$ cat config.mk
export PLATFORM = ihp-sg13g2
export DESIGN_NAME = alu_muldiv_seq
export DESIGN_NICKNAME = d
export VERILOG_FILES = /design/src/rtl/alu_muldiv_seq.sv
export SDC_FILE = /design/constraint.sdc
export NUM_CORES = 1
export LEC_CHECK = 0
export BUFFER_PORTS_ARGS = -buffer_cell sg13g2_buf_2
export CORE_UTILIZATION = 54
export CTS_CLUSTER_DIAMETER = 100
export CTS_CLUSTER_SIZE = 8
export DETAILED_ROUTE_END_ITERATION = 8
export PLACE_DENSITY_LB_ADDON = 0.1
export SYNTH_ARGS = -nofsm -noshare
export SYNTH_HDL_FRONTEND = slang
export SYNTH_SLANG_ARGS = --single-unit
$ cat constraint.sdc
create_clock -name clk -period 2.9 [get_ports clk]
set_input_delay 0 -clock clk [delete_from_list [all_inputs] [get_ports clk]]
set_output_delay 0 -clock clk [all_outputs]
set_load 0.05 [all_outputs]
$ cat src/rtl/alu_muldiv_seq.sv
// -----------------------------------------------------------------------------
// alu_muldiv_seq
//   Multi-cycle radix-2 multiply/divide engine feeding the HI/LO register stage.
//   One shift-add (multiply) or restoring shift-subtract (divide) step per clock.
//   The pipeline stalls while busy is high and writes HI/LO on the done pulse.
//
// Ports
//   clk     : clock, rising edge
//   rst_n   : asynchronous active-low reset
//   start   : operation request, sampled only in IDLE or DONE
//   flush   : synchronous abort of the operation in flight
//   func    : operation code; only MULU/MULS/DIVU/DIVS are accepted
//   data1   : multiplicand / dividend (rs)
//   data2   : multiplier / divisor (rt)
//   busy    : operation in flight (RUN or FIX)
//   done    : one-cycle pulse, res_hi/res_lo valid
//   res_hi  : product[2W-1:W] or remainder
//   res_lo  : product[W-1:0] or quotient
// -----------------------------------------------------------------------------
module alu_muldiv_seq #(
   parameter int DATA_W  = 32,
   parameter int COUNT_W = $clog2(DATA_W) + 1
) (
   input  logic              clk,
   input  logic              rst_n,
   input  logic              start,
   input  logic              flush,
   input  logic [3:0]        func,
   input  logic [DATA_W-1:0] data1,
   input  logic [DATA_W-1:0] data2,
   output logic              busy,
   output logic              done,
   output logic [DATA_W-1:0] res_hi,
   output logic [DATA_W-1:0] res_lo
);

   localparam logic [3:0] FUNC_MULU = 4'h8;
   localparam logic [3:0] FUNC_MULS = 4'h9;
   localparam logic [3:0] FUNC_DIVU = 4'hA;
   localparam logic [3:0] FUNC_DIVS = 4'hB;

   localparam logic [COUNT_W-1:0] COUNT_INIT = COUNT_W'(DATA_W);
   localparam logic [COUNT_W-1:0] COUNT_LAST = COUNT_W'(1);

   typedef enum logic [1:0] {
      ST_IDLE = 2'd0,
      ST_RUN  = 2'd1,
      ST_FIX  = 2'd2,
      ST_DONE = 2'd3
   } state_t;

   state_t              state_reg;
   state_t              state_next;
   logic [COUNT_W-1:0]  count_reg;
   logic                is_div_reg;
   logic                neg_a_reg;
   logic                neg_b_reg;
   logic                div_zero_reg;
   logic [DATA_W-1:0]   b_reg;
   logic [DATA_W-1:0]   acc_hi_reg;
   logic [DATA_W-1:0]   acc_lo_reg;
   logic [DATA_W-1:0]   res_hi_reg;
   logic [DATA_W-1:0]   res_lo_reg;

   // Request decode
   logic                func_is_mul;
   logic                func_is_div;
   logic                func_is_signed;
   logic                accept;
   logic                neg_a_next;
   logic                neg_b_next;
   logic [DATA_W-1:0]   mag_a_next;
   logic [DATA_W-1:0]   mag_b_next;

   // Iteration and sign-fix datapath
   logic [DATA_W:0]     mul_sum;
   logic [DATA_W:0]     div_shift;
   logic [DATA_W:0]     div_diff;
   logic                div_ge;
   logic [DATA_W-1:0]   step_hi;
   logic [DATA_W-1:0]   step_lo;
   logic [2*DATA_W-1:0] prod_raw;
   logic [DATA_W-1:0]   fix_hi;
   logic [DATA_W-1:0]   fix_lo;

   assign func_is_mul    = (func == FUNC_MULU) || (func == FUNC_MULS);
   assign func_is_div    = (func == FUNC_DIVU) || (func == FUNC_DIVS);
   assign func_is_signed = (func == FUNC_MULS) || (func == FUNC_DIVS);

   // flush outranks start, and start is only looked at when no operation is in flight
   assign accept = start && (func_is_mul || func_is_div) && !flush &&
                   ((state_reg == ST_IDLE) || (state_reg == ST_DONE));

   // Signed ops run on magnitudes; |MIN_INT| = 2^(W-1) still fits the unsigned datapath
   always_comb begin
      neg_a_next = func_is_signed && data1[DATA_W-1];
      neg_b_next = func_is_signed && data2[DATA_W-1];
      mag_a_next = neg_a_next ? (~data1 + 1'b1) : data1;
      mag_b_next = neg_b_next ? (~data2 + 1'b1) : data2;
   end

   // One iteration. Multiply: {acc_hi,acc_lo} holds {partial product, remaining multiplier}
   // and shifts right. Divide: acc_hi is the partial remainder, acc_lo shifts the dividend out
   // at the top and the quotient bits in at the bottom.
   always_comb begin
      mul_sum   = {1'b0, acc_hi_reg} + (acc_lo_reg[0] ? {1'b0, b_reg} : '0);
      div_shift = {acc_hi_reg, acc_lo_reg[DATA_W-1]};
      div_diff  = div_shift - {1'b0, b_reg};
      div_ge    = (div_shift >= {1'b0, b_reg});
      step_hi   = mul_sum[DATA_W:1];
      step_lo   = {mul_sum[0], acc_lo_reg[DATA_W-1:1]};
      if (is_div_reg) begin
         step_hi = div_ge ? div_diff[DATA_W-1:0] : div_shift[DATA_W-1:0];
         step_lo = {acc_lo_reg[DATA_W-2:0], div_ge};
      end
   end

   // Sign correction. The remainder follows the dividend's sign. A zero divisor makes the
   // restoring loop yield quotient=all ones and remainder=|data1|, so only the quotient needs
   // forcing; negating the remainder then restores the original data1.
   always_comb begin
      prod_raw = {acc_hi_reg, acc_lo_reg};
      if (neg_a_reg ^ neg_b_reg) begin
         prod_raw = ~prod_raw + 1'b1;
      end
      fix_hi = prod_raw[2*DATA_W-1:DATA_W];
      fix_lo = prod_raw[DATA_W-1:0];
      if (is_div_reg) begin
         fix_hi = neg_a_reg ? (~acc_hi_reg + 1'b1) : acc_hi_reg;
         if (div_zero_reg) begin
            fix_lo = '1;
         end else if (neg_a_reg ^ neg_b_reg) begin
            fix_lo = ~acc_lo_reg + 1'b1;
         end else begin
            fix_lo = acc_lo_reg;
         end
      end
   end

   // Datapath registers
   always_ff @(posedge clk or negedge rst_n) begin
      if (!rst_n) begin
         count_reg    <= '0;
         is_div_reg   <= 1'b0;
         neg_a_reg    <= 1'b0;
         neg_b_reg    <= 1'b0;
         div_zero_reg <= 1'b0;
         b_reg        <= '0;
         acc_hi_reg   <= '0;
         acc_lo_reg   <= '0;
         res_hi_reg   <= '0;
         res_lo_reg   <= '0;
      end else if (accept) begin
         count_reg    <= COUNT_INIT;
         is_div_reg   <= func_is_div;
         neg_a_reg    <= neg_a_next;
         neg_b_reg    <= neg_b_next;
         div_zero_reg <= (data2 == '0);
         b_reg        <= mag_b_next;
         acc_hi_reg   <= '0;
         acc_lo_reg   <= mag_a_next;
      end else if (state_reg == ST_RUN) begin
         count_reg    <= count_reg - 1'b1;
         acc_hi_reg   <= step_hi;
         acc_lo_reg   <= step_lo;
      end else if ((state_reg == ST_FIX) && !flush) begin
         // A flushed operation never reaches the result registers
         res_hi_reg   <= fix_hi;
         res_lo_reg   <= fix_lo;
      end
   end

   // FSM: state register
   always_ff @(posedge clk or negedge rst_n) begin
      if (!rst_n) begin
         state_reg <= ST_IDLE;
      end else begin
         state_reg <= state_next;
      end
   end

   // FSM: next state
   always_comb begin
      state_next = state_reg;
      case (state_reg)
         ST_IDLE: begin
            if (accept) state_next = ST_RUN;
         end
         ST_RUN: begin
            if (flush)                        state_next = ST_IDLE;
            else if (count_reg == COUNT_LAST) state_next = ST_FIX;
         end
         ST_FIX: begin
            state_next = flush ? ST_IDLE : ST_DONE;
         end
         ST_DONE: begin
            state_next = accept ? ST_RUN : ST_IDLE;
         end
         default: state_next = ST_IDLE;
      endcase
   end

   // FSM: outputs
   always_comb begin
      busy = 1'b0;
      done = 1'b0;
      case (state_reg)
         ST_RUN,
         ST_FIX:  busy = 1'b1;
         ST_DONE: done = 1'b1;
         default: begin
            busy = 1'b0;
            done = 1'b0;
         end
      endcase
   end

   assign res_hi = res_hi_reg;
   assign res_lo = res_lo_reg;

endmodule
==> results of run 1 <==
layout by cell type, fill, tap and decap left out, drive strengths merged:
| master | count |
|---|---|
| buf | 469 |
| o21ai | 243 |
| nand2 | 243 |
| dfrbpq | 172 |
| xnor2 | 161 |
| nor2 | 148 |
| a21oi | 129 |
| inv | 128 |
| dlygate4sd3 | 91 |
| xor2 | 80 |
| nor3 | 70 |
| nand2b | 69 |
| a22oi | 63 |
| a221oi | 57 |
| nor2b | 54 |
| and2 | 45 |
| nand3 | 43 |
| or2 | 29 |
| a21o | 28 |
| nor4 | 27 |
| nand4 | 20 |
| mux2 | 16 |
| and3 | 10 |
| or3 | 9 |
| or4 | 9 |
| nand3b | 9 |
| and4 | 6 |
final timing paths:
| path | endpoint | slack (ns) | cells past startpoint |
|---|---|---|---|
| max | acc_hi_reg[30] | 0.17 | 15 |
| min | state_reg[0] | 0.05 | 3 |
| max reg2reg | acc_hi_reg[30] | 0.17 | 15 |
| min reg2reg | res_hi[19] | 0.28 | 2 |
| max in group asynchronous | b_reg[20] | 1.76 | 6 |
| min in group asynchronous | acc_lo_reg[16] | 0.27 | 2 |
area by class of cell:
class                      count  area, um^2  share of cell area (%)
clock buffer                  49        1500                    4.78
sequential                   172        8430                    26.8
multi-input combinational   1568       16000                    50.7
timing repair buffer         511        4870                    15.5
inverter                     116         635                    2.02
clock inverter                12        65.3                   0.208
stage by stage:
stage / hold WS (ns) / util, % / total power [mW]
detailed placement: 0.136 / 56.3 / 12.3
finish: 0.0471 / 62.8 / 15.1
CTS: 0.0115 / 62.5 / 14.9
floorplan: 0.0587 / - / 10.6
global route: 0.0375 / 62.8 / 15.9
global placement: 0.130 / 56.3 / 12.2
kinds of logic after synthesis:
kind of cell	Yosys count	synth area share, %
AO/OA/AOI/OAI	520	19.3
XOR/XNOR	241	12.8
buffers and inverters	394	11.0
flip-flops	172	30.8
multiplexers	16	1.06
AND/OR/NAND/NOR	791	25.1
tightest hold or removal path, stage by stage:
cell and delay [ns]:
buf_2 0.06, nand4_1 0.23, nand2_1 0.09
repair_timing:
| action | in CTS | in global routing |
|---|---|---|
| hold buffers | 92 | 0 |
| endpoints found under the setup margin | 0 | 52 |
| setup buffers | 0 | 18 |
| resized for setup | 0 | 10 |
| hold endpoints to repair | 72 | 0 |
layer usage:
layer | global-route usage, % | up-vias
Metal3 | 21.7 | 527
Metal4 | 0.305 | 8
Metal2 | 29.6 | 7186
Metal1 | - | 7800
Metal5 | 0 | -
report_power, final:
part / internal, mW / switching (mW)
sequential: 4.52 / 0.697
clock: 1.65 / 0.875
combinational: 2.88 / 4.43
total: 9.05 / 6.01
==> results by group, run 1 <==
Timing
  • Hold Fails Final Rpt: 0
  • Endpoints failing setup: 0
  • Pins over their fanout limit: 1
  • Clk_skew: 0.0157 ns
  • Pins Over Slew Limit: 0
  • Fmax: 366 MHz
  • Final Critical Period: 2.73 ns
  • Fin Setup TNS: 0 ns
  • Worst-Margin Slew: 0.812 ns
  • Period Utilization, post-route: 94.2%
  • RSZ-0062 raised after global routing: true
  • Slack of the critical path: 0.169 ns
  • Slew HR: 67.6%

Yosys
  • Top-count cell post-synth: o21ai_1
  • Yosys top cell by area: dfrbpq_1
  • YS warnings: 1
  • Synth Cell Area: 27400 um^2
  • Synth Instances: 2134
  • Synth unique cells: 38
  • Primary FF master, synth: dfrbpq_1
  • Seq/Total Area, Yosys: 30.8%
  • Yosys top cell area share: 30.8%
  • Net Count, Synth: 2206
  • Synth top area cells: dfrbpq_1 (31%), xnor2_1 (8.5%), o21ai_1 (8.1%), nand2_1 (6.4%), buf_1 (5.5%)
  • Average size of a mapped cell: 12.8 um^2
  • Synth top cells by count: o21ai_1 (243), nand2_1 (242), buf_1 (207)
  • Number of synthesized register bits: 172

Hold path
  • Min-delay src: start
  • Hold Crit Class: primary input to flop

Drt
  • DRC violations left: 0
  • Uppermost layer routed: Metal5
  • Drt initial violations: 1047
  • DR WL Metal3: 31800 um
  • Metal4 WL: 3320 um
  • Metal2 Routed Length: 31800 um
  • Wirelength, routed: 67000 um
  • First-pass DRT Iterations: 5
  • DR vias/cell: 6.39
  • Routed vias: 15521
  • Avg WL per Cell: 27.6 um
  • ANT nets after route: 0

Setup path
  • Worst path cell trace: nand2b_1 > a221oi_1 > o21ai_1 > o21ai_1 > o21ai_1 > nand4_1 > a221oi_1 > buf_1 > nor3_1 > a221oi_1 > or4_1 > nand2_1 > or2_1 > a21oi_1 > or4_1
  • Worst R2R Start: b_reg[1]
  • CP Class: flop to flop
  • Max FO, Critical Path: 7
  • Critical path launch point: b_reg[1]
  • CP max-delay cell: or4_1
  • Critical Path AT: 2.98 ns
  • Critical Path Sink Type: flop
  • Critical path's largest stage delay: 0.30 ns
  • Worst Path Required: 3.15 ns
  • Buf/Inv on CP: 1
  • CP Launch Type: flop
  • Crit path max-delay family: simple AND/OR/NAND/NOR gates

Global route
  • GRT Total Usage: 12.7%
  • First-pass GRT wire length: 103000 um
  • Grt ovf: 0
  • Largest net degree at the start of global routing: 17
  • Antenna violations before repair: 0
  • Vias in the first global route: 15441

Finish
  • Share of cells above drive strength 1: 9.93%
  • Area Overhead vs Synth: 15.0%
  • Diode count: 0
  • Finished Cell Area: 31500 um^2
  • Fill count: 2732
  • Final #Nets: 2490
  • Non-Filler Instances: 2428

Clock network
  • Clock root cell: buf_8
  • Sink Count: 172
  • CTS tree: done
  • Worst-path clk slew: 0.03 ns
  • CTS Buf Count: 49
  • Worst skew pair latency: 0.38 ns
  • Htree depth: 5
  • Clock Tree Buf Depth: 3

Floorplanning
  • IO Pins: 138
  • Core Box Area: 50100 um^2
  • DIE AREA: 67600 um^2
  • Effective utilization at floorplan: 54.6%
  • Die W: 260 um
  • Tap cell count: 0
  • # rows: 59
  • Die Y: 260 um

Outcome
  • Failing checks: fanout limit
  • Status: finished, violations left

Place
  • Gpl congestion: 0.546
  • Port bufs: 137
  • Pre-CTS setup slack: 0.0870 ns
  • Placed Area: 28200 um^2
  • Dpl cells: 2258
  • DP HPWL: 52000 um

Power
  • Worst IR Drop VDD: 10700 uV
  • Lkg Pwr: 1340 nW
  • Pwr dens: 479 nW/um^2

Run
  • Number of max-cap violations: 0
No activity file was read; power rests on OpenSTA's default activity.
==> inputs of run 2 (changes only) <==
- CORE_UTILIZATION: 54 -> 35
==> run 2 against run 1 <==
The run still ends with fanout limit unresolved; die area rose by 46%; utilization fell by 21 points; fmax fell by 2.4%; wire length rose by 6.7%; critical endpoint is now acc_hi_reg[10]; largest cell class unchanged; largest power group unchanged; highest routed layer unchanged.
==> results by group, run 2 (synthesis gave the netlist of run 1 again) <==
Finish
  • Flip-flop and latch area: 8430 um^2 (about the same)
  • Non-Filler Instances: 2462 (+1.4%)
  • Area Overhead vs Synth: 18.2%
  • Most common cell after layout, fill and taps aside: buf_1
  • Share of cells above drive strength 1: 10.9% (+0.96 points)
  • Diode count: 0 (unchanged)
  • Layout Utilization: 42.0% (-21 points)
  • Most frequent cells in the layout: buf_1 (301), o21ai_1 (243), nand2_1 (241)
  • Area of the multi-input gates: 16000 um^2 (+0.24%)
  • Fill count: 4989 (+83%)
  • Finished Cell Area: 32300 um^2 (+2.8%)
  • Final #Nets: 2524 (+1.4%)

Clock network
  • CTS tree: done
  • Clock Tree Buf Depth: 3 (unchanged)
  • Clock root cell: buf_16
  • Worst-path clk slew: 0.02 ns (about the same)
  • CTS Buf Count: 49 (unchanged)
  • Sink Count: 172 (unchanged)
  • Worst skew pair latency: 0.30 ns (-0.08 ns)
  • Htree depth: 5 (unchanged)

Setup path
  • Critical Path Sink Type: flop
  • CP Launch Type: flop
  • CP max-delay cell: dfrbpq_1
  • CP Class: flop to flop
  • Max FO, Critical Path: 8 (+1)
  • Critical path's largest stage delay: 0.23 ns (-0.07 ns)
  • Worst Path Required: 3.08 ns (-0.07 ns)
  • Worst path most repeated cell: buf_1
  • Critical Path AT: 2.98 ns (about the same)

Drt
  • Drt initial violations: 745 (-29%)
  • Avg WL per Cell: 29.0 um (+5.3%)
  • DR WL Metal3: 35900 um (+13%)
  • First-pass DRT Iterations: 5 (unchanged)
  • Routed vias: 15032 (-3.2%)
  • Wirelength, routed: 71500 um (+6.7%)
  • DR vias/cell: 6.11 (-4.5%)
  • DRC violations left: 0 (unchanged)
  • Metal2 Routed Length: 33600 um (+5.5%)
  • ANT nets after route: 0 (unchanged)
  • Metal4 WL: 1820 um (-45%)

Power
  • Net Sw Power: 6.27 mW (+4.3%)
  • Worst IR Drop VDD: 16900 uV (+58%)
  • Clock power share: 21.2% (+4.4 points)
  • Sequential share of power: 32.3% (-2.3 points)
  • Internal power: 10.0 mW (+11%)
  • Switching share of power: 38.5% (-1.4 points)
  • Lkg Pwr: 2940 nW (+120%)
  • Pwr dens: 504 nW/um^2 (+5.2%)
  • Combinational power share: 46.5% (-2.1 points)

Timing
  • Pins over their fanout limit: 1 (unchanged)
  • RSZ-0062 raised after global routing: true
  • Period Utilization, post-route: 96.5% (+2.3 points)
  • Pins Over Slew Limit: 0 (unchanged)
  • Worst-Margin Slew: 0.468 ns (-0.344 ns)
  • Endpoints failing setup: 0 (unchanged)
  • Fin Setup TNS: 0 ns (unchanged)
  • Fmax: 357 MHz (-2.4%)
  • Clk_skew: 0.00835 ns (-0.00735 ns)
  • Final Critical Period: 2.80 ns (+0.0678 ns)
  • Hold Fails Final Rpt: 0 (unchanged)
  • Slew HR: 81.3% (+14 points)
  • Slack of the critical path: 0.101 ns (-0.0678 ns)

Place
  • Port bufs: 137 (unchanged)
  • Pre-CTS setup slack: 0.0713 ns (-0.0158 ns)
  • Gpl congestion: 0.490 (-10%)
  • DP HPWL: 57500 um (+11%)
  • Dpl cells: 2289 (+1.4%)
  • Placed Area: 28500 um^2 (+1.0%)

Global route
  • Largest net degree at the start of global routing: 17 (unchanged)
  • GRT Total Usage: 9.28% (-3.4 points)
  • Grt Metal4 use: 0.0603% (-0.24 points)
  • Grt ovf: 0 (unchanged)
  • Vias in the first global route: 15292 (-0.96%)
  • First-pass GRT wire length: 106000 um (+3.2%)
  • Gr busiest metal: Metal2
  • GRT Metal3 Usage: 17.2% (-4.5 points)
  • Metal2 usage: 19.9% (-9.7 points)
  • Antenna violations before repair: 0 (unchanged)

Outcome
  • Failing checks: fanout limit
  • Status: finished, violations left

Floorplanning
  • # rows: 73 (+24%)
  • IO Pins: 138 (unchanged)
  • Die Y: 315 um (+21%)
  • Core Box Area: 77000 um^2 (+54%)
  • DIE AREA: 99000 um^2 (+46%)
  • Tap cell count: 0 (unchanged)
  • Die W: 315 um (+21%)
  • Effective utilization at floorplan: 35.6% (-19 points)

Hold path
  • Hold Crit Class: primary input to flop

Run
  • Number of max-cap violations: 0 (unchanged)
## run 2: changes by cell type in the layout (fill, tap and decap cells not counted), sizes merged
| cell | delta |
|---|---|
| dlygate4sd3 | -26 |
| buf | +60 |
## run 2: power by group through the flow
stage	registers, mW	logic (mW)	clock network, mW
after global placement	5.28	7.31	0
after global routing	5.39	8.35	3.61
after CTS	5.26	7.41	3.49
after floorplan	5.33	5.26	0
final	5.26	7.57	3.45
after detailed placement	5.28	7.32	0
## run 2: routing by layer
layer / up-vias / part of all wire (%)
Metal2: 6903 / 47
Metal4: 7 / 2.5
Metal3: 260 / 50
Metal5: - / 0.18
Metal1: 7862 / -
## run 2: layout make-up
| type | count | area share [%] |
|---|---|---|
| clock buffers | 49 | 6.88 |
| multi-input cells | 1568 | 49.5 |
| inverters | 116 | 1.97 |
| clock inverters | 12 | 0.202 |
| repair buffers | 545 | 15.4 |
| flip-flops and latches | 172 | 26.1 |
## run 2: critical path, delay by kind of cell, from the launching register on
family	cells	cell delay [ns]
compound gates	2	0.15
simple gates	2	0.16
xor+xnor	2	0.22
buf+inv	26	1.92
flops	1	0.23
## run 2: timing repair
| action | in CTS | in global routing |
|---|---|---|
| resized for setup | 0 | 23 |
| setup endpoints to repair | 0 | 44 |
| hold endpoints to repair | 65 | 0 |
| setup buffers | 0 | 47 |
| hold buffers | 65 | 0 |
## run 2: final timing paths
kind | start | to | slack [ns] | cells after the start
setup / recovery | acc_lo_reg[0] | acc_hi_reg[10] | 0.10 | 32
hold / removal | data2[1] | b_reg[1] | 0.03 | 3
setup reg to reg | acc_lo_reg[0] | acc_hi_reg[10] | 0.10 | 32
hold reg to reg | res_hi[15] | res_hi[15] | 0.28 | 2
max in group asynchronous | rst_n | res_lo[18] | 1.95 | 5
min in group asynchronous | rst_n | acc_hi_reg[15] | 0.05 | 1
## run 2: per-stage QoR
| step | hold slack (ns) | power (mW) |
|---|---|---|
| after floorplan | 0.0587 | 10.6 |
| after global placement | 0.132 | 12.6 |
| after detailed placement | 0.134 | 12.6 |
| after CTS | 0.00382 | 16.2 |
| after global routing | 0.0230 | 17.3 |
| final | 0.0312 | 16.3 |
